===== config.mk =====
export PLATFORM = asap7
export DESIGN_NAME = id_ex_stage
export DESIGN_NICKNAME = d
export VERILOG_FILES = /design/src/rtl/id_ex_stage.sv
export SDC_FILE = /design/constraint.sdc
export NUM_CORES = 1
export LEC_CHECK = 0
export BUFFER_PORTS_ARGS = -buffer_cell BUFx4_ASAP7_75t_R
export CORE_AREA = 2.5 2.5 17.5 17.7
export CORNER = WC
export DETAILED_ROUTE_END_ITERATION = 10
export DIE_AREA = 0 0 20 20.2
export PLACE_DENSITY = 0.94
export SYNTH_ARGS = -nofsm -noshare
export SYNTH_HDL_FRONTEND = slang
export SYNTH_SLANG_ARGS = --single-unit

===== constraint.sdc =====
# times in ps, capacitances in fF
create_clock -name clk -period 520 [get_ports clk]
set_input_delay 26 -clock clk [delete_from_list [all_inputs] [get_ports clk]]
set_output_delay 26 -clock clk [all_outputs]
set_load 1 [all_outputs]

===== src/rtl/id_ex_stage.sv =====
// ID/EX pipeline register with ALU control generation, EX/MEM and MEM/WB
// operand forwarding, and load-use hazard detection for the decode stage.
module id_ex_stage #(
  parameter int XLEN  = 32,
  parameter int RADDR = 5
) (
  input  logic             clk,
  input  logic             rst_n,
  input  logic             stall,
  input  logic             flush,
  input  logic             in_valid,
  input  logic [5:0]       in_opcode,
  input  logic [5:0]       in_funct,
  input  logic [RADDR-1:0] in_rs,
  input  logic [RADDR-1:0] in_rt,
  input  logic [RADDR-1:0] in_rd,
  input  logic [XLEN-1:0]  in_rs_data,
  input  logic [XLEN-1:0]  in_rt_data,
  input  logic [15:0]      in_imm,
  input  logic             exmem_regwrite,
  input  logic [RADDR-1:0] exmem_rd,
  input  logic [XLEN-1:0]  exmem_result,
  input  logic             memwb_regwrite,
  input  logic [RADDR-1:0] memwb_rd,
  input  logic [XLEN-1:0]  memwb_result,
  output logic [XLEN-1:0]  alu_a,
  output logic [XLEN-1:0]  alu_b,
  output logic [3:0]       alu_control,
  output logic             ex_valid,
  output logic             ex_regwrite,
  output logic             ex_memread,
  output logic             ex_memwrite,
  output logic             ex_ovf_en,
  output logic             ex_illegal,
  output logic [RADDR-1:0] ex_dest,
  output logic [XLEN-1:0]  ex_store_data,
  output logic             load_use_hazard
);

  localparam logic [3:0] ALU_AND = 4'b0000;
  localparam logic [3:0] ALU_OR  = 4'b0001;
  localparam logic [3:0] ALU_ADD = 4'b0010;
  localparam logic [3:0] ALU_SUB = 4'b0110;
  localparam logic [3:0] ALU_SLT = 4'b0111;
  localparam logic [3:0] ALU_XOR = 4'b1100;

  localparam logic [5:0] OP_RTYPE = 6'b000000;
  localparam logic [5:0] OP_BEQ   = 6'b000100;
  localparam logic [5:0] OP_ADDI  = 6'b001000;
  localparam logic [5:0] OP_ADDIU = 6'b001001;
  localparam logic [5:0] OP_SLTI  = 6'b001010;
  localparam logic [5:0] OP_ANDI  = 6'b001100;
  localparam logic [5:0] OP_ORI   = 6'b001101;
  localparam logic [5:0] OP_XORI  = 6'b001110;
  localparam logic [5:0] OP_LW    = 6'b100011;
  localparam logic [5:0] OP_SW    = 6'b101011;

  localparam logic [5:0] FN_ADD  = 6'b100000;
  localparam logic [5:0] FN_ADDU = 6'b100001;
  localparam logic [5:0] FN_SUB  = 6'b100010;
  localparam logic [5:0] FN_SUBU = 6'b100011;
  localparam logic [5:0] FN_AND  = 6'b100100;
  localparam logic [5:0] FN_OR   = 6'b100101;
  localparam logic [5:0] FN_XOR  = 6'b100110;
  localparam logic [5:0] FN_SLT  = 6'b101010;

  // Decoded (next-state) control fields
  logic             dec_regwrite_s;
  logic             dec_memread_s;
  logic             dec_memwrite_s;
  logic             dec_ovf_en_s;
  logic             dec_illegal_s;
  logic [3:0]       dec_alu_s;
  logic [RADDR-1:0] dec_dest_s;
  logic             dec_b_imm_s;
  logic [XLEN-1:0]  dec_imm_s;

  // ID/EX state
  logic             valid_r;
  logic             regwrite_r;
  logic             memread_r;
  logic             memwrite_r;
  logic             ovf_en_r;
  logic             illegal_r;
  logic [3:0]       alu_r;
  logic [RADDR-1:0] dest_r;
  logic [RADDR-1:0] rs_r;
  logic [RADDR-1:0] rt_r;
  logic [XLEN-1:0]  rs_data_r;
  logic [XLEN-1:0]  rt_data_r;
  logic [XLEN-1:0]  imm_r;
  logic             b_imm_r;

  // Forwarded operands
  logic [XLEN-1:0]  fwd_rs_s;
  logic [XLEN-1:0]  fwd_rt_s;

  logic [XLEN-1:0]  sext_imm_s;
  logic [XLEN-1:0]  zext_imm_s;

  assign sext_imm_s = {{(XLEN-16){in_imm[15]}}, in_imm};
  assign zext_imm_s = {{(XLEN-16){1'b0}}, in_imm};

  // Decode opcode/funct into ALU code, control bits, destination and B-source
  always_comb begin
    dec_regwrite_s = 1'b0;
    dec_memread_s  = 1'b0;
    dec_memwrite_s = 1'b0;
    dec_ovf_en_s   = 1'b0;
    dec_illegal_s  = 1'b0;
    dec_alu_s      = ALU_ADD;
    dec_dest_s     = {RADDR{1'b0}};
    dec_b_imm_s    = 1'b0;
    dec_imm_s      = sext_imm_s;
    case (in_opcode)
      OP_RTYPE: begin
        dec_regwrite_s = 1'b1;
        dec_dest_s     = in_rd;
        case (in_funct)
          FN_ADD:  begin dec_alu_s = ALU_ADD; dec_ovf_en_s = 1'b1; end
          FN_ADDU: dec_alu_s = ALU_ADD;
          FN_SUB:  begin dec_alu_s = ALU_SUB; dec_ovf_en_s = 1'b1; end
          FN_SUBU: dec_alu_s = ALU_SUB;
          FN_AND:  dec_alu_s = ALU_AND;
          FN_OR:   dec_alu_s = ALU_OR;
          FN_XOR:  dec_alu_s = ALU_XOR;
          FN_SLT:  dec_alu_s = ALU_SLT;
          default: begin
            dec_illegal_s  = 1'b1;
            dec_regwrite_s = 1'b0;
            dec_dest_s     = {RADDR{1'b0}};
          end
        endcase
      end
      OP_ADDI: begin
        dec_alu_s = ALU_ADD; dec_ovf_en_s = 1'b1; dec_regwrite_s = 1'b1;
        dec_dest_s = in_rt; dec_b_imm_s = 1'b1;
      end
      OP_ADDIU: begin
        dec_alu_s = ALU_ADD; dec_regwrite_s = 1'b1;
        dec_dest_s = in_rt; dec_b_imm_s = 1'b1;
      end
      OP_SLTI: begin
        dec_alu_s = ALU_SLT; dec_regwrite_s = 1'b1;
        dec_dest_s = in_rt; dec_b_imm_s = 1'b1;
      end
      OP_ANDI: begin
        dec_alu_s = ALU_AND; dec_regwrite_s = 1'b1;
        dec_dest_s = in_rt; dec_b_imm_s = 1'b1; dec_imm_s = zext_imm_s;
      end
      OP_ORI: begin
        dec_alu_s = ALU_OR; dec_regwrite_s = 1'b1;
        dec_dest_s = in_rt; dec_b_imm_s = 1'b1; dec_imm_s = zext_imm_s;
      end
      OP_XORI: begin
        dec_alu_s = ALU_XOR; dec_regwrite_s = 1'b1;
        dec_dest_s = in_rt; dec_b_imm_s = 1'b1; dec_imm_s = zext_imm_s;
      end
      OP_LW: begin
        dec_alu_s = ALU_ADD; dec_regwrite_s = 1'b1; dec_memread_s = 1'b1;
        dec_dest_s = in_rt; dec_b_imm_s = 1'b1;
      end
      OP_SW: begin
        dec_alu_s = ALU_ADD; dec_memwrite_s = 1'b1;
        dec_dest_s = in_rt; dec_b_imm_s = 1'b1;
      end
      OP_BEQ: begin
        dec_alu_s = ALU_SUB; dec_dest_s = in_rt;
      end
      default: dec_illegal_s = 1'b1;
    endcase
  end

  // ID/EX register: reset > flush > stall > load; empty decode slot loads a bubble
  always_ff @(posedge clk or negedge rst_n) begin
    if (!rst_n) begin
      valid_r    <= 1'b0;
      regwrite_r <= 1'b0;
      memread_r  <= 1'b0;
      memwrite_r <= 1'b0;
      ovf_en_r   <= 1'b0;
      illegal_r  <= 1'b0;
      alu_r      <= 4'b0000;
      dest_r     <= {RADDR{1'b0}};
      rs_r       <= {RADDR{1'b0}};
      rt_r       <= {RADDR{1'b0}};
      rs_data_r  <= {XLEN{1'b0}};
      rt_data_r  <= {XLEN{1'b0}};
      imm_r      <= {XLEN{1'b0}};
      b_imm_r    <= 1'b0;
    end else if (flush || (!stall && !in_valid)) begin
      valid_r    <= 1'b0;
      regwrite_r <= 1'b0;
      memread_r  <= 1'b0;
      memwrite_r <= 1'b0;
      ovf_en_r   <= 1'b0;
      illegal_r  <= 1'b0;
      alu_r      <= 4'b0000;
      dest_r     <= {RADDR{1'b0}};
      rs_r       <= {RADDR{1'b0}};
      rt_r       <= {RADDR{1'b0}};
      rs_data_r  <= {XLEN{1'b0}};
      rt_data_r  <= {XLEN{1'b0}};
      imm_r      <= {XLEN{1'b0}};
      b_imm_r    <= 1'b0;
    end else if (!stall) begin
      valid_r    <= 1'b1;
      regwrite_r <= dec_regwrite_s;
      memread_r  <= dec_memread_s;
      memwrite_r <= dec_memwrite_s;
      ovf_en_r   <= dec_ovf_en_s;
      illegal_r  <= dec_illegal_s;
      alu_r      <= dec_alu_s;
      dest_r     <= dec_dest_s;
      rs_r       <= in_rs;
      rt_r       <= in_rt;
      rs_data_r  <= in_rs_data;
      rt_data_r  <= in_rt_data;
      imm_r      <= dec_imm_s;
      b_imm_r    <= dec_b_imm_s;
    end
  end

  // rs forwarding: EX/MEM has priority over MEM/WB; register 0 never forwards
  always_comb begin
    fwd_rs_s = rs_data_r;
    if (exmem_regwrite && (exmem_rd != {RADDR{1'b0}}) && (exmem_rd == rs_r)) begin
      fwd_rs_s = exmem_result;
    end else if (memwb_regwrite && (memwb_rd != {RADDR{1'b0}}) && (memwb_rd == rs_r)) begin
      fwd_rs_s = memwb_result;
    end else begin
      fwd_rs_s = rs_data_r;
    end
  end

  // rt forwarding: same priority rules as rs
  always_comb begin
    fwd_rt_s = rt_data_r;
    if (exmem_regwrite && (exmem_rd != {RADDR{1'b0}}) && (exmem_rd == rt_r)) begin
      fwd_rt_s = exmem_result;
    end else if (memwb_regwrite && (memwb_rd != {RADDR{1'b0}}) && (memwb_rd == rt_r)) begin
      fwd_rt_s = memwb_result;
    end else begin
      fwd_rt_s = rt_data_r;
    end
  end

  assign alu_a         = fwd_rs_s;
  assign alu_b         = b_imm_r ? imm_r : fwd_rt_s;
  assign ex_store_data = fwd_rt_s;
  assign alu_control   = alu_r;
  assign ex_valid      = valid_r;
  assign ex_regwrite   = regwrite_r;
  assign ex_memread    = memread_r;
  assign ex_memwrite   = memwrite_r;
  assign ex_ovf_en     = ovf_en_r;
  assign ex_illegal    = illegal_r;
  assign ex_dest       = dest_r;

  // A load in EX whose target is read by the instruction now in decode
  assign load_use_hazard = valid_r && memread_r && (dest_r != {RADDR{1'b0}}) && in_valid &&
                           ((in_rs == dest_r) || (in_rt == dest_r));

endmodule


===== asap7_excerpts/config.mk =====
# From asap7/config.mk (excerpt)
# A value set with ?= is a default, which the design's own settings replace.
export DONT_USE_CELLS          = *x1p*_ASAP7* *xp*_ASAP7*
export DONT_USE_CELLS          += SDF* ICG*
export MIN_ROUTING_LAYER       ?= M2
export MIN_CLK_ROUTING_LAYER   ?= M4
export MAX_ROUTING_LAYER       ?= M7

===== asap7_excerpts/tech.lef =====
# From asap7/lef/asap7_tech_1x_201209.lef (excerpt)
LAYER M1
  TYPE ROUTING ;
  DIRECTION VERTICAL ;
  PITCH 0.036 ;
  WIDTH 0.018 ;
END M1
LAYER M2
  TYPE ROUTING ;
  DIRECTION HORIZONTAL ;
  WIDTH 0.018 ;
  PITCH 0.045 0.036 ;
END M2
LAYER M3
  TYPE ROUTING ;
  DIRECTION VERTICAL ;
  PITCH 0.036 ;
  WIDTH 0.018 ;
END M3
LAYER M4
  TYPE ROUTING ;
  DIRECTION HORIZONTAL ;
  PITCH 0.048 ;
  WIDTH 0.024 ;
END M4
LAYER M5
  TYPE ROUTING ;
  DIRECTION VERTICAL ;
  PITCH 0.048 ;
  WIDTH 0.024 ;
END M5
LAYER M6
  TYPE ROUTING ;
  DIRECTION HORIZONTAL ;
  PITCH 0.064 ;
  WIDTH 0.032 ;
END M6
LAYER M7
  TYPE ROUTING ;
  DIRECTION VERTICAL ;
  PITCH 0.064 ;
  WIDTH 0.032 ;
  TYPE ROUTING ;
  DIRECTION VERTICAL ;
END M7
# From asap7/lef/asap7sc7p5t_28_R_1x_220121a.lef (excerpt)
SITE asap7sc7p5t
  CLASS CORE ;
  SIZE 0.054 BY 0.270 ;
END asap7sc7p5t

===== asap7_excerpts/setRC.tcl =====
# From asap7/setRC.tcl (excerpt)
# kohm/um and fF/um, for estimates until the routed wires are extracted.
set_layer_rc -layer M2 -resistance 4.62311E-02 -capacitance 1.84542E-01
set_layer_rc -layer M3 -resistance 3.63251E-02 -capacitance 1.53955E-01
set_layer_rc -layer M4 -resistance 2.03083E-02 -capacitance 1.89434E-01
set_layer_rc -layer M5 -resistance 1.93005E-02 -capacitance 1.71593E-01
set_layer_rc -layer M6 -resistance 1.18619E-02 -capacitance 1.76146E-01
set_layer_rc -layer M7 -resistance 1.25311E-02 -capacitance 1.47030E-01
set_wire_rc -signal -resistance 3.23151E-02 -capacitance 1.73323E-01
set_wire_rc -clock -resistance 5.13971E-02 -capacitance 1.44549E-01

===== asap7_excerpts/cells.lib =====
/* Excerpt of the cell library that the flow read, with its values unchanged. Cells: for some kinds
   of gate, the type with the most instances after synthesis of the first run. It also covers part
   of the worst setup path after synthesis of the first run. Delay tables are given for some arcs of
   that path, cut to the rows and columns near its slews and loads. Where several tables fit an
   arc's edges, the slowest sets its delay; tables that set no delay on this path are left out. The
   other tables are samples, cut to their first index points. Units and nominal conditions, the same
   in each file, are given once. Other cells, attributes and tables are omitted. */
/* asap7/lib/NLDM/asap7sc7p5t_AO_RVT_SS_nldm_211120.lib.gz */
library (asap7sc7p5t_AO_RVT_SS_nldm_211120) {
  delay_model : table_lookup;
  capacitive_load_unit (1,ff);
  leakage_power_unit : "1pW";
  time_unit : "1ps";
  voltage_unit : "1V";
  input_threshold_pct_fall : 50;
  input_threshold_pct_rise : 50;
  nom_temperature : 100;
  nom_voltage : 0.63;
  output_threshold_pct_fall : 50;
  output_threshold_pct_rise : 50;
  slew_lower_threshold_pct_fall : 10;
  slew_lower_threshold_pct_rise : 10;
  slew_upper_threshold_pct_fall : 90;
  slew_upper_threshold_pct_rise : 90;
  operating_conditions (PVT_0P63V_100C) {
    process : 1;
    temperature : 100;
    voltage : 0.63;
  }
  lu_table_template (delay_template_7x7_x1) {
    variable_1 : input_net_transition;
    variable_2 : total_output_net_capacitance;
  }
  cell (AO21x2_ASAP7_75t_R) {
    area : 0.10206;
    pin (Y) {
      direction : output;
      function : "(A1 * A2) + (B)";
      max_capacitance : 92.16;
      timing () {
        related_pin : "A2";
        timing_sense : positive_unate;
        timing_type : combinational;
        cell_fall (delay_template_7x7_x1) {
          index_1 ("20, 40");
          index_2 ("1.44, 2.88, 5.76");
          values ( \
            "39.8211, 45.1128, 53.8023", \
            "46.0266, 51.2929, 59.7023" \
          );
        }
      }
    }
    pin (A1) {
      direction : input;
      capacitance : 0.514953;
      rise_capacitance : 0.514953;
      fall_capacitance : 0.508024;
    }
    pin (A2) {
      direction : input;
      capacitance : 0.529686;
      rise_capacitance : 0.529686;
      fall_capacitance : 0.529582;
    }
    pin (B) {
      direction : input;
      capacitance : 0.530288;
      rise_capacitance : 0.526534;
      fall_capacitance : 0.530288;
    }
  }
  cell (AO32x1_ASAP7_75t_R) {
    area : 0.11664;
    leakage_power () {
      value : 1602.66;
    }
    pin (Y) {
      direction : output;
      function : "(A1 * A2 * A3) + (B1 * B2)";
      max_capacitance : 46.08;
    }
    pin (A1) {
      direction : input;
      capacitance : 0.466978;
      rise_capacitance : 0.464106;
      fall_capacitance : 0.466978;
    }
    pin (A2) {
      direction : input;
      capacitance : 0.382854;
      rise_capacitance : 0.382854;
      fall_capacitance : 0.380172;
    }
    pin (A3) {
      direction : input;
      capacitance : 0.431154;
      rise_capacitance : 0.431154;
      fall_capacitance : 0.427334;
    }
    pin (B1) {
      direction : input;
      capacitance : 0.415392;
      rise_capacitance : 0.415392;
      fall_capacitance : 0.415157;
    }
    pin (B2) {
      direction : input;
      capacitance : 0.373094;
      rise_capacitance : 0.373094;
      fall_capacitance : 0.368904;
    }
  }
}
/* asap7/lib/NLDM/asap7sc7p5t_INVBUF_RVT_SS_nldm_220122.lib.gz */
library (asap7sc7p5t_INVBUF_RVT_SS_nldm_211120) {
  power_lut_template (power_template_7x7_x1) {
    variable_1 : input_transition_time;
    variable_2 : total_output_net_capacitance;
  }
  cell (BUFx2_ASAP7_75t_R) {
    area : 0.0729;
    leakage_power () {
      value : 1885.9;
    }
    pin (Y) {
      direction : output;
      function : "A";
      max_capacitance : 92.16;
      internal_power () {
        related_pin : "A";
        rise_power (power_template_7x7_x1) {
          index_1 ("5, 10, 20");
          index_2 ("1.44, 2.88, 5.76");
          values ( \
            "0.136934, 0.143171, 0.148052", \
            "0.135041, 0.141069, 0.146002", \
            "0.130876, 0.135984, 0.141192" \
          );
        }
      }
    }
    pin (A) {
      direction : input;
      capacitance : 0.5065;
      rise_capacitance : 0.5065;
      fall_capacitance : 0.506375;
    }
  }
  cell (INVx1_ASAP7_75t_R) {
    area : 0.04374;
    leakage_power () {
      value : 707.158;
    }
    pin (Y) {
      direction : output;
      function : "!A";
      max_capacitance : 46.08;
    }
    pin (A) {
      direction : input;
      capacitance : 0.578766;
      rise_capacitance : 0.578766;
      fall_capacitance : 0.578112;
    }
  }
}
/* asap7/lib/NLDM/asap7sc7p5t_OA_RVT_SS_nldm_211120.lib.gz */
library (asap7sc7p5t_OA_RVT_SS_nldm_211120) {
  lu_table_template (delay_template_7x7_x1) {
    variable_1 : input_net_transition;
    variable_2 : total_output_net_capacitance;
  }
  cell (OA31x2_ASAP7_75t_R) {
    area : 0.2187;
    pin (Y) {
      direction : output;
      function : "(A1 * B1) + (A2 * B1) + (A3 * B1)";
      max_capacitance : 92.16;
      timing () {
        related_pin : "B1";
        timing_sense : positive_unate;
        timing_type : combinational;
        when : "(A1 * !A2 * !A3)";
        cell_fall (delay_template_7x7_x1) {
          index_1 ("10, 20");
          index_2 ("1.44, 2.88");
          values ( \
            "42.1689, 48.3477", \
            "45.6866, 51.8657" \
          );
        }
      }
    }
    pin (A1) {
      direction : input;
      capacitance : 0.82115;
      rise_capacitance : 0.811199;
      fall_capacitance : 0.82115;
    }
    pin (A2) {
      direction : input;
      capacitance : 0.825409;
      rise_capacitance : 0.817764;
      fall_capacitance : 0.825409;
    }
    pin (A3) {
      direction : input;
      capacitance : 1.00409;
      rise_capacitance : 1.00409;
      fall_capacitance : 1.00095;
    }
    pin (B1) {
      direction : input;
      capacitance : 0.466158;
      rise_capacitance : 0.466158;
      fall_capacitance : 0.460457;
    }
  }
}
/* asap7/lib/NLDM/asap7sc7p5t_SEQ_RVT_SS_nldm_220123.lib */
library (asap7sc7p5t_SEQ_RVT_SS_nldm_220123) {
  lu_table_template (delay_template_7x7) {
    variable_1 : input_net_transition;
    variable_2 : total_output_net_capacitance;
  }
  power_lut_template (passive_power_template_7x1) {
    variable_1 : input_transition_time;
  }
  cell (DFFASRHQNx1_ASAP7_75t_R) {
    area : 0.37908;
    leakage_power () {
      value : 4004.39;
    }
    pin (QN) {
      direction : output;
      function : "IQN";
      max_capacitance : 46.08;
      timing () {
        related_pin : "CLK";
        timing_sense : non_unate;
        timing_type : rising_edge;
        cell_fall (delay_template_7x7) {
          index_1 ("5, 10, 20");
          index_2 ("2.88, 5.76");
          values ( \
            "103.894, 124.444", \
            "105.75, 126.286", \
            "109.433, 129.978" \
          );
        }
      }
    }
    pin (CLK) {
      direction : input;
      capacitance : 0.433982;
      rise_capacitance : 0.433982;
      fall_capacitance : 0.433396;
      internal_power () {
        when : "(!D * !RESETN * !SETN * !QN)";
        rise_power (passive_power_template_7x1) {
          index_1 ("5, 10");
          values ( \
            "0.212268, 0.210696" \
          );
        }
      }
    }
    pin (D) {
      direction : input;
      capacitance : 0.527811;
      rise_capacitance : 0.527811;
      fall_capacitance : 0.521693;
    }
    pin (RESETN) {
      direction : input;
      capacitance : 0.704025;
      rise_capacitance : 0.704025;
      fall_capacitance : 0.701066;
    }
    pin (SETN) {
      direction : input;
      capacitance : 1.02641;
      rise_capacitance : 1.02641;
      fall_capacitance : 1.0259;
    }
    ff (IQN,IQNN) {
      clear : "!SETN";
      clocked_on : "CLK";
      next_state : "!D";
      preset : "!RESETN";
    }
  }
}
/* asap7/lib/NLDM/asap7sc7p5t_SIMPLE_RVT_SS_nldm_211120.lib.gz */
library (asap7sc7p5t_SIMPLE_RVT_SS_nldm_211120) {
  lu_table_template (delay_template_7x7_x1) {
    variable_1 : input_net_transition;
    variable_2 : total_output_net_capacitance;
  }
  cell (OR3x1_ASAP7_75t_R) {
    area : 0.08748;
    leakage_power () {
      value : 1201.74;
    }
    pin (Y) {
      direction : output;
      function : "(A) + (B) + (C)";
      max_capacitance : 46.08;
      timing () {
        related_pin : "C";
        timing_sense : positive_unate;
        timing_type : combinational;
        cell_fall (delay_template_7x7_x1) {
          index_1 ("10, 20");
          index_2 ("0.72, 1.44");
          values ( \
            "44.2832, 49.8127", \
            "46.2898, 51.8108" \
          );
        }
      }
    }
    pin (A) {
      direction : input;
      capacitance : 0.549179;
      rise_capacitance : 0.549179;
      fall_capacitance : 0.548439;
    }
    pin (B) {
      direction : input;
      capacitance : 0.510903;
      rise_capacitance : 0.504309;
      fall_capacitance : 0.510903;
    }
    pin (C) {
      direction : input;
      capacitance : 0.511424;
      rise_capacitance : 0.50249;
      fall_capacitance : 0.511424;
    }
  }
  cell (XNOR2x1_ASAP7_75t_R) {
    area : 0.17496;
    pin (Y) {
      direction : output;
      function : "(A * B) + (!A * !B)";
      max_capacitance : 46.08;
      timing () {
        related_pin : "A";
        timing_sense : positive_unate;
        timing_type : combinational;
        when : "B";
        cell_fall (delay_template_7x7_x1) {
          index_1 ("20, 40, 80");
          index_2 ("0.72, 1.44, 2.88");
          values ( \
            "31.0447, 34.4764, 41.0047", \
            "37.152, 40.7134, 47.2658", \
            "46.0979, 49.8891, 56.6189" \
          );
        }
      }
    }
    pin (A) {
      direction : input;
      capacitance : 1.3931;
      rise_capacitance : 1.38115;
      fall_capacitance : 1.3931;
    }
    pin (B) {
      direction : input;
      capacitance : 1.40192;
      rise_capacitance : 1.39616;
      fall_capacitance : 1.40192;
    }
  }
}

# Yosys cells after proc, flatten, opt, wreduce, memory -nomap -nowiden
# Index checks and enable logic that the tools add are counted.
dict set report word_totals {
  regBits 122
  inputBits 188
  out_inout_bits 112
  word_cells 111
}
dict set report classes {
  eq_ne 24
  n_mux 47
  reduce_logical 26
}
# operator n
set ops {}
lappend ops {{$mux W32} 12}
lappend ops {{$eq A6 B6 Y1 const B} 10}
lappend ops {{$eq A6 B4 Y1 const B} 6}
lappend ops {{$mux W5} 7}
lappend ops {{$eq A5 B5 Y1} 6}
lappend ops {{$pmux W4 S6} 1}
lappend ops {{$mux W1} 20}
lappend ops {{$pmux W4 S5} 1}
lappend ops {{$reduce_or A8 Y1} 2}
lappend ops {{$reduce_bool A5 Y1} 3}
lappend ops {{$logic_and A1 B1 Y1} 11}
lappend ops {{$pmux W5 S2} 1}
lappend ops {{$reduce_or A9 Y1} 1}
lappend ops {{$mux W4} 2}
lappend ops {{$reduce_or A7 Y1} 1}
lappend ops {{$eq A6 B3 Y1 const B} 1}
lappend ops {{$logic_not A6 Y1} 1}
lappend ops {{$pmux W1 S2} 3}
lappend ops {{$reduce_or A2 Y1} 2}
lappend ops {{$reduce_or A3 Y1} 1}
lappend ops {{$logic_not A1 Y1} 2}
lappend ops {{$logic_or A1 B1 Y1} 2}
lappend ops {{$ne A2 B1 Y1 const B} 1}

# Depth between registers and ports, before layout
# Gate-level depths: netlist of the first run.
dict set report logic_depth {
  ltp_word 6
  depth_mapped 7
  depth_no_buf 5
}

# Least setup slack after synthesis of the first run
# OpenSTA, ideal clock, no wires.
dict set report synth_timing {
  path_kind {reg-to-output}
  startpoint {reg rt_r[0]}
  endpoint {out alu_b[27]}
  t_arrival_ps 431.0
  t_required_ps 494.0
  setup_slack_ps 63.0
  stages_incl_launch_ff 7
  path_cell_list {DFFASRHQNx1 XNOR2x1 OR5x2 BUFx6f OR3x1 OA31x2 AO21x2}
}
dict set report synth_via {
  elab_chain_cells 5
}
# element line_no
set synth_rtl {}
lappend synth_rtl {{start, declared} 88} ;# logic [RADDR-1:0] rt_r;
lappend synth_rtl {{start signal, assigned} 186} ;# rt_r <= {RADDR{1'b0}};
lappend synth_rtl {{start signal, assigned} 201} ;# rt_r <= {RADDR{1'b0}};
lappend synth_rtl {{start signal, assigned} 216} ;# rt_r <= in_rt;
lappend synth_rtl {{$eq A5 B5 Y1} 241} ;# end else if (memwb_regwrite && (memwb_rd != {RADDR{1'b0}}) && (memwb_rd == rt_r)) begin
lappend synth_rtl {{$logic_and A1 B1 Y1} 241}
lappend synth_rtl {{$mux W32} 241}
lappend synth_rtl {{$mux W32 (*)} 239} ;# if (exmem_regwrite && (exmem_rd != {RADDR{1'b0}}) && (exmem_rd == rt_r)) begin
lappend synth_rtl {{via ex_store_data[27]} 36} ;# output logic [XLEN-1:0] ex_store_data,
lappend synth_rtl {{$mux W32 (*)} 249} ;# assign alu_b = b_imm_r ? imm_r : fwd_rt_s;
lappend synth_rtl {{end, declared} 27} ;# output logic [XLEN-1:0] alu_b,
# Mark *: on every way through the listed nets, which the timed path passes. The rest lies on a longest branch.

# Worst setup path after layout of the first run
dict set report layout_timing {
  startpoint {reg rt_r[2]}
  endpoint {out alu_b[27]}
}
dict set report layout_via {
  elab_chain_cells 5
}
# element line_no
set layout_rtl {}
lappend layout_rtl {{$eq A5 B5 Y1} 241}
lappend layout_rtl {{$logic_and A1 B1 Y1} 241}
lappend layout_rtl {{$mux W32} 241}
lappend layout_rtl {{$mux W32 (*)} 239}
lappend layout_rtl {{$mux W32 (*)} 249}
# Every way passes the cells marked *; elsewhere a longest branch is shown, timed or not.

# Use of the excerpt's cells after synthesis of the first run
# cell n total_area_um2
set synth_cell_usage {}
lappend synth_cell_usage {BUFx2 164 11.956}
lappend synth_cell_usage {INVx1 118 5.161}
lappend synth_cell_usage {DFFASRHQNx1 107 40.562}
lappend synth_cell_usage {AO32x1 93 10.848}
lappend synth_cell_usage {OR3x1 74 6.474}
lappend synth_cell_usage {OA31x2 33 7.217}
lappend synth_cell_usage {AO21x2 30 3.062}
lappend synth_cell_usage {XNOR2x1 5 0.875}
lappend synth_cell_usage {{types not in the excerpt (31)} 282 30.385}
lappend synth_cell_usage {{all cells} 906 116.538}

# Worst setup path after synthesis of the first run, arc by arc
# OpenSTA, ideal clock, no wires.
dict set report synth_launch {
  path_kind {reg-to-output}
  launch_clock_arrival_ps 0.0
}
# cell pins edge_in_out input_slew_ps fanout load_cap_fF cell_delay_ps t_out_ps
set synth_path_arcs {}
lappend synth_path_arcs {DFFASRHQNx1 {CLK -> QN} {rise -> fall} 0.0 4 3.48 106.3 106.3}
lappend synth_path_arcs {XNOR2x1 {A -> Y} {fall -> fall} 65.7 1 0.47 41.6 147.9}
lappend synth_path_arcs {OR5x2 {E -> Y} {fall -> fall} 20.6 6 6.30 112.5 260.5}
lappend synth_path_arcs {BUFx6f {A -> Y} {fall -> fall} 59.4 10 5.11 43.3 303.8}
lappend synth_path_arcs {OR3x1 {C -> Y} {fall -> fall} 17.7 1 0.46 43.8 347.7}
lappend synth_path_arcs {OA31x2 {B1 -> Y} {fall -> fall} 16.4 2 1.53 44.8 392.4}
lappend synth_path_arcs {AO21x2 {A2 -> Y} {fall -> fall} 21.0 1 1.00 38.5 431.0}
dict set report synth_capture {
  t_arrival_ps 431.0
  t_required_ps 494.0
  setup_slack_ps 63.0
}

==> results of run 1 <==
repair_timing:
item,in CTS,in global routing
hold buffers,205,5
endpoints found under the hold margin,149,5
setup endpoints to repair,96,96
setup buffers,8,6
pin swaps,21,51
gates cloned,4,7
kinds of logic (layout without fill, tap and decap cells):
family / after synthesis / count (layout) / share of synthesized area (%)
AND/OR/NAND/NOR: 196 / 196 / 15.5
buffers and inverters: 291 / 702 / 16.0
flip-flops: 107 / 107 / 34.8
other: 1 / 107 / 0.0375
XOR/XNOR: 26 / 26 / 3.64
AO/OA/AOI/OAI: 285 / 285 / 30.1
through the flow:
| stage | cell area, um2 | utilization [%] | power (uW) | std cells | setup TNS (ps) |
|---|---|---|---|---|---|
| 3_3_place_gp | 145 | 65.3 | 258 | 1283 | 0 |
| 4_1_cts | 165 | 74.1 | 391 | 1516 | -6233 |
| 3_5_place_dp | 145 | 65.3 | 259 | 1283 | 0 |
| 2_1_floorplan | 121 | - | 200 | 1012 | 0 |
| 5_1_grt | 170 | 76.5 | 414 | 1533 | -7920 |
| 6_report | 170 | 76.5 | 405 | 1533 | -6758 |
worst register-to-register path, stage by stage (launching register included):
cell	delay [ps]
DFFASRHQNx1	104
BUFx3	39
BUFx2	29
INVx1	12
AO32x1	35
area by class of cell:
cell class / count / area, um2
well taps: 110 / 3.21
repair buffers: 568 / 56.6
inverters: 118 / 5.19
tie cells: 107 / 4.68
fillers: 865 / 52.2
clock buffers: 12 / 1.50
flip-flops and latches: 107 / 40.6
multi-input cells: 507 / 57.6
clock inverters: 4 / 0.554
how the worst min path moves through the flow:
stage / end / slack [ps]
6_report: rs_data_r[10]$_DFFE_PN0P_ / 6
3_5_place_dp: rs_data_r[10]$_DFFE_PN0P_ / 73
3_3_place_gp: rs_data_r[9]$_DFFE_PN0P_ / 72
2_1_floorplan: alu_control[0]$_DFFE_PN0P_ / -2
5_1_grt: ex_memread$_DFFE_PN0P_ / 1
4_1_cts: b_imm_r$_DFFE_PN0P_ / 0.03
cells in the final DEF, fill, tap and decap left out, types with 2 or more instances in the layout:
| cell | count |
|---|---|
| BUFx12f | 14 |
| XNOR2x2 | 15 |
| OR4x1 | 5 |
| NAND3x1 | 2 |
| OA21x2 | 36 |
| AO21x1 | 41 |
| BUFx4f | 14 |
| BUFx6f | 64 |
| OAI22x1 | 4 |
| INVx3 | 3 |
| BUFx4 | 248 |
| AO21x2 | 30 |
| INVx1 | 117 |
| XOR2x2 | 6 |
| AO32x1 | 93 |
| BUFx2 | 219 |
| OR2x2 | 7 |
| NAND2x1 | 6 |
| AOI21x1 | 36 |
| BUFx5 | 2 |
| OR5x2 | 2 |
| NOR2x2 | 2 |
| NOR2x1 | 17 |
| BUFx3 | 16 |
| BUFx10 | 2 |
| TIEHIx1 | 107 |
| AO222x2 | 6 |
| OR3x1 | 74 |
| DFFASRHQNx1 | 107 |
| OA31x2 | 33 |
| OR5x1 | 5 |
| AND5x2 | 2 |
| AND3x1 | 65 |
| OA33x2 | 2 |
| XNOR2x1 | 5 |
| AND2x2 | 4 |
routing by layer:
metal / global-route usage [%] / vias up / wire length [um]
M1: - / 4059 / -
M6: 0 / 8 / 1
M4: 5.79 / 246 / 778
M5: 5.79 / 10 / 348
M3: 23.9 / 1378 / 2150
M2: 23.8 / 6136 / 1230
M7: 0 / - / 0
power breakdown:
group          switching [uW]  internal (uW)  leakage, uW
clock                    66.6           45.6       0.0321
sequential               4.38            122        0.203
combinational            69.6           94.4         2.12
total                     141            262         2.36
flip-flops by register name (all words and copies together) (netlist names):
name and count:
ex_dest 5, imm_r 17, ex_memread 1, rt_r 5, ex_ovf_en 1, ex_illegal 1, rs_r 5, rs_data_r 32
ex_valid 1, alu_control 4, b_imm_r 1, ex_regwrite 1, rt_data_r 32, ex_memwrite 1
==> impl_metrics.json, run 1 <==
{
  "finalCritPeriodShare_pct": 119,
  "place.gp.congestion": 0.581,
  "io_buffer_count": 299,
  "yosysWarnings": 1,
  "drv_slew": 0,
  "drt_iter0_markers": 431,
  "dp_hpwl_um": 2980,
  "dr_total_vias": 11800,
  "viasPerCell": 7.72,
  "overflow": 0,
  "hp-class": "in2async",
  "ioPinCount": 300,
  "rows": 55,
  "grt_start_max_net_pins": 94,
  "cp.arrival_ps": 592,
  "async_reset_ff_share_pct": 100,
  "cts_tree": "built",
  "postSynthAreaPerCell_um2": 0.129,
  "synth_most_common_cell": "BUFx2",
  "track_usage_pct": 12.1,
  "die_h_um": 20.2,
  "regToRegSetupSlack_ps": 281,
  "setup_slack_ps": -98.4,
  "insertion_delay_ps": 100,
  "cp-end-kind": "output pin",
  "ant_nets": 0,
  "route.detailed.drc": 0,
  "min_period_ps": 618,
  "cpPeakStageDelay_ps": 112,
  "start_util_pct": 52.5,
  "critPathTopFamily": "simple AND/OR/NAND/NOR gates",
  "r2r_cells": 4,
  "synth.yosys.seq_area_share_pct": 34.8,
  "clock_path_buffers": 2,
  "r2r_end": "rs_r[3]$_DFFE_PN0P_",
  "startpoint": "rt_r[2]$_DFFE_PN0P_",
  "cts-root-buf": "BUFx4",
  "cp_num_buf_inv": 2,
  "setup_violations": 96,
  "worstPathCellList": "XNOR2x1 -> OR5x2 -> NOR2x2 -> BUFx12f -> OA31x2 -> AO21x2 -> BUFx4",
  "powerDensity_nw_per_um2": 2380,
  "rsz0062_at_grt": "true",
  "max_freq_ghz": 1.62,
  "r2r_start": "rs_r[3]$_DFFE_PN0P_",
  "drv_cap": 0,
  "drive_above_1_share_pct": 51.5,
  "final_nets": 1606,
  "design.core.area_um2": 222,
  "cts_max_level": 3,
  "critPathMaxFanout": 32,
  "hold_slack_ps": 5.67,
  "routed_wirelength_um": 4520,
  "syn_area_um2": 117,
  "clock_sinks": 107,
  "irDropWorstVdd_mv": 1.21,
  "synth.distinct_cells": 39,
  "hold_violations": 0,
  "worst_clock_skew_ps": 0,
  "grt_pass1_wl_um": 6190,
  "path_clk_slew_ps": 52,
  "violations": "setup timing",
  "worstSetupStartpointType": "flip-flop",
  "endpoint": "alu_b[27]",
  "ys_top_cells_by_area": "DFFASRHQNx1, BUFx2, AO32x1, OA31x2, OR3x1",
  "wl_per_cell_um": 2.95,
  "yosys.area.top_type": "DFFASRHQNx1",
  "cp_num_cells": 7,
  "netlist_top_cells_count": "BUFx2, INVx1, DFFASRHQNx1",
  "dp_slack_ps": 16.3,
  "area_growth_pct": 45.8,
  "firstDrtPassIters": 4,
  "grt_pass1_vias": 10400,
  "die_area_um2": 404,
  "ys_ff_latch": 107,
  "cellLeakagePower_uw": 2.36,
  "cp_data_required_time_ps": 494,
  "numCtsBuffers": 9,
  "status": "complete, but fails checks",
  "path_class": "reg2out",
  "slowest_stage": "DFFASRHQNx1",
  "synthFlopType": "DFFASRHQNx1",
  "worst_pin_slew_ps": 248,
  "antenna_cells": 0,
  "relSlewSlack_pct": 22.4,
  "syn_inst": 906,
  "synth_top_area_share_pct": 34.8,
  "die_w_um": 20
}
(Power assumes the default switching activity.)
==> run 2, diff against run 1 <==
- CORE_AREA: 2.5 2.5 17.5 17.7 -> 2.5 2.5 18.2 18.4
- DIE_AREA: 0 0 20 20.2 -> 0 0 20.7 20.9
- PLACE_DENSITY: 0.94 -> 0.91
- clock period: 520 -> 559 ps (I/O delays scaled with it)
==> impl_metrics.json, run 2 (synthesis gave the netlist of run 1 again) <==
{
  "clock_path_buffers": 2,
  "clock_sinks": 107,
  "antenna_cells": 0,
  "worstSetupStartpointType": "flip-flop",
  "cellLeakagePower_uw": 2.55,
  "cp_common_cell": "BUFx12f",
  "setup_violations": 96,
  "insertion_delay_ps": 99,
  "numCtsBuffers": 9,
  "nFillCells": 966,
  "final_cell_mix": "BUFx2, BUFx4, INVx1",
  "reg.largest.list": "rs_data_r: 32 flops, rt_data_r: 32 flops, imm_r: 17 flops",
  "ant_nets": 0,
  "die_w_um": 20.7,
  "fin_tns_setup_ps": -3264,
  "route.detailed.drc": 0,
  "drv_slew": 0,
  "drive_above_1_share_pct": 52.4,
  "worst_pin_slew_ps": 226,
  "critPathMaxFanout": 7,
  "cp-end-kind": "output pin",
  "grt_start_max_net_pins": 94,
  "min_from": "in_rt[0]",
  "grt_pass1_wl_um": 6330,
  "wl_per_cell_um": 2.91,
  "startpoint": "rt_r[0]$_DFFE_PN0P_",
  "violations": "setup timing",
  "grt_pass1_vias": 10800,
  "fin_util_pct": 71.2,
  "multi_input_area_um2": 57.6,
  "overflow": 0,
  "worstPathCellList": "XNOR2x1 -> OR5x2 -> BUFx12f -> BUFx12f -> OR3x1 -> OA31x2 -> AO21x2 -> BUFx6f",
  "setup_slack_ps": -49.1,
  "r2r_start": "rs_r[0]$_DFFE_PN0P_",
  "routed_wirelength_um": 4550,
  "place.gp.congestion": 0.602,
  "final_common_cell": "BUFx2",
  "cp_data_required_time_ps": 531,
  "viasPerCell": 7.51,
  "finalCritPeriodShare_pct": 109,
  "start_util_pct": 47.5,
  "relSlewSlack_pct": 29.3,
  "slowest_stage": "DFFASRHQNx1",
  "cts_max_level": 3,
  "hold_violations": 0,
  "cpPeakStageDelay_ps": 112,
  "ioPinCount": 300,
  "area_growth_pct": 49.9,
  "powerDensity_nw_per_um2": 2190,
  "hp-class": "in2reg",
  "track_usage_pct": 11.6,
  "die_area_um2": 433,
  "worst_clock_skew_ps": 0,
  "io_buffer_count": 299,
  "regArea_um2": 40.6,
  "min_period_ps": 608,
  "dp_hpwl_um": 2980,
  "rsz0062_at_grt": "true",
  "drt_iter0_markers": 383,
  "firstDrtPassIters": 4,
  "cp.arrival_ps": 580,
  "min_delay_path_depth": 3,
  "max_freq_ghz": 1.64,
  "status": "complete, but fails checks",
  "cts_tree": "built",
  "design.core.area_um2": 245,
  "path_class": "reg2out",
  "cts-root-buf": "BUFx4",
  "drv_cap": 0,
  "path_clk_slew_ps": 48,
  "irDropWorstVdd_mv": 1.17,
  "final_nets": 1631,
  "hold_slack_ps": 7.37,
  "dr_total_vias": 11700,
  "die_h_um": 20.9,
  "r2r_cells": 5,
  "rows": 58
}
## run 2: worst paths after layout
kind,end,slack (ps)
min,ex_dest[0]$_DFFE_PN0P_,7
min reg2reg,ex_memwrite$_DFFE_PN0P_,83
max reg2reg,rs_r[0]$_DFFE_PN0P_,289
min in group asynchronous,rt_data_r[29]$_DFFE_PN0P_,20
max in group asynchronous,rs_data_r[8]$_DFFE_PN0P_,464
max,alu_b[15],-49
## run 2: layout make-up
type | instances | area share, %
well taps | 116 | 1.94
clock inverters | 4 | 0.209
clock buffers | 12 | 0.859
tie cells | 107 | 2.68
inverters | 118 | 2.97
repair buffers | 593 | 35.1
multi-input cells | 507 | 33.0
flip-flops and latches | 107 | 23.2
## run 2: through the flow
stage | area, um2 | cells | total power [uW] | worst slack [ps]
5_1_grt | 175 | 1564 | 394 | -66.6
3_5_place_dp | 144 | 1283 | 240 | 37.2
4_1_cts | 170 | 1537 | 374 | -48.7
6_report | 175 | 1564 | 383 | -49.1
3_3_place_gp | 144 | 1283 | 239 | 44.7
2_1_floorplan | 121 | 1012 | 186 | 100
## run 2: critical path: cells and delay by family, from the launching register on
family | cells | cell delay [ps]
simple gates | 2 | 138
flops | 1 | 112
buf+inv | 3 | 99
compound gates | 2 | 88
xor+xnor | 1 | 41
## run 2: repair_timing
| action | 4_1_cts | 5_1_grt |
|---|---|---|
| gates cloned | 14 | 6 |
| setup endpoints to repair | 96 | 96 |
| hold buffers | 203 | 4 |
| pin swaps | 50 | 46 |
| endpoints found under the hold margin | 165 | 6 |
| setup buffers | 21 | 17 |
## run 2: report_power, final
group	leakage [uW]	switching [uW]	total (uW)	internal, uW
registers	0.203	3.93	117	113
logic	2.31	66.3	162	93.8
clock network	0.0326	60.7	103	42.5
## run 2: per-layer routing
layer / wire length [um] / global-route usage [%] / share of wire [%] / vias up
M1: - / - / - / 4111
M2: 1250 / 22.6 / 28 / 6020
M3: 2120 / 22.7 / 47 / 1347
M4: 810 / 6.24 / 18 / 260
M5: 366 / 5.35 / 8.0 / 8
M6: 3 / 0 / 0.066 / 0
M7: 0 / 0 / 0 / -
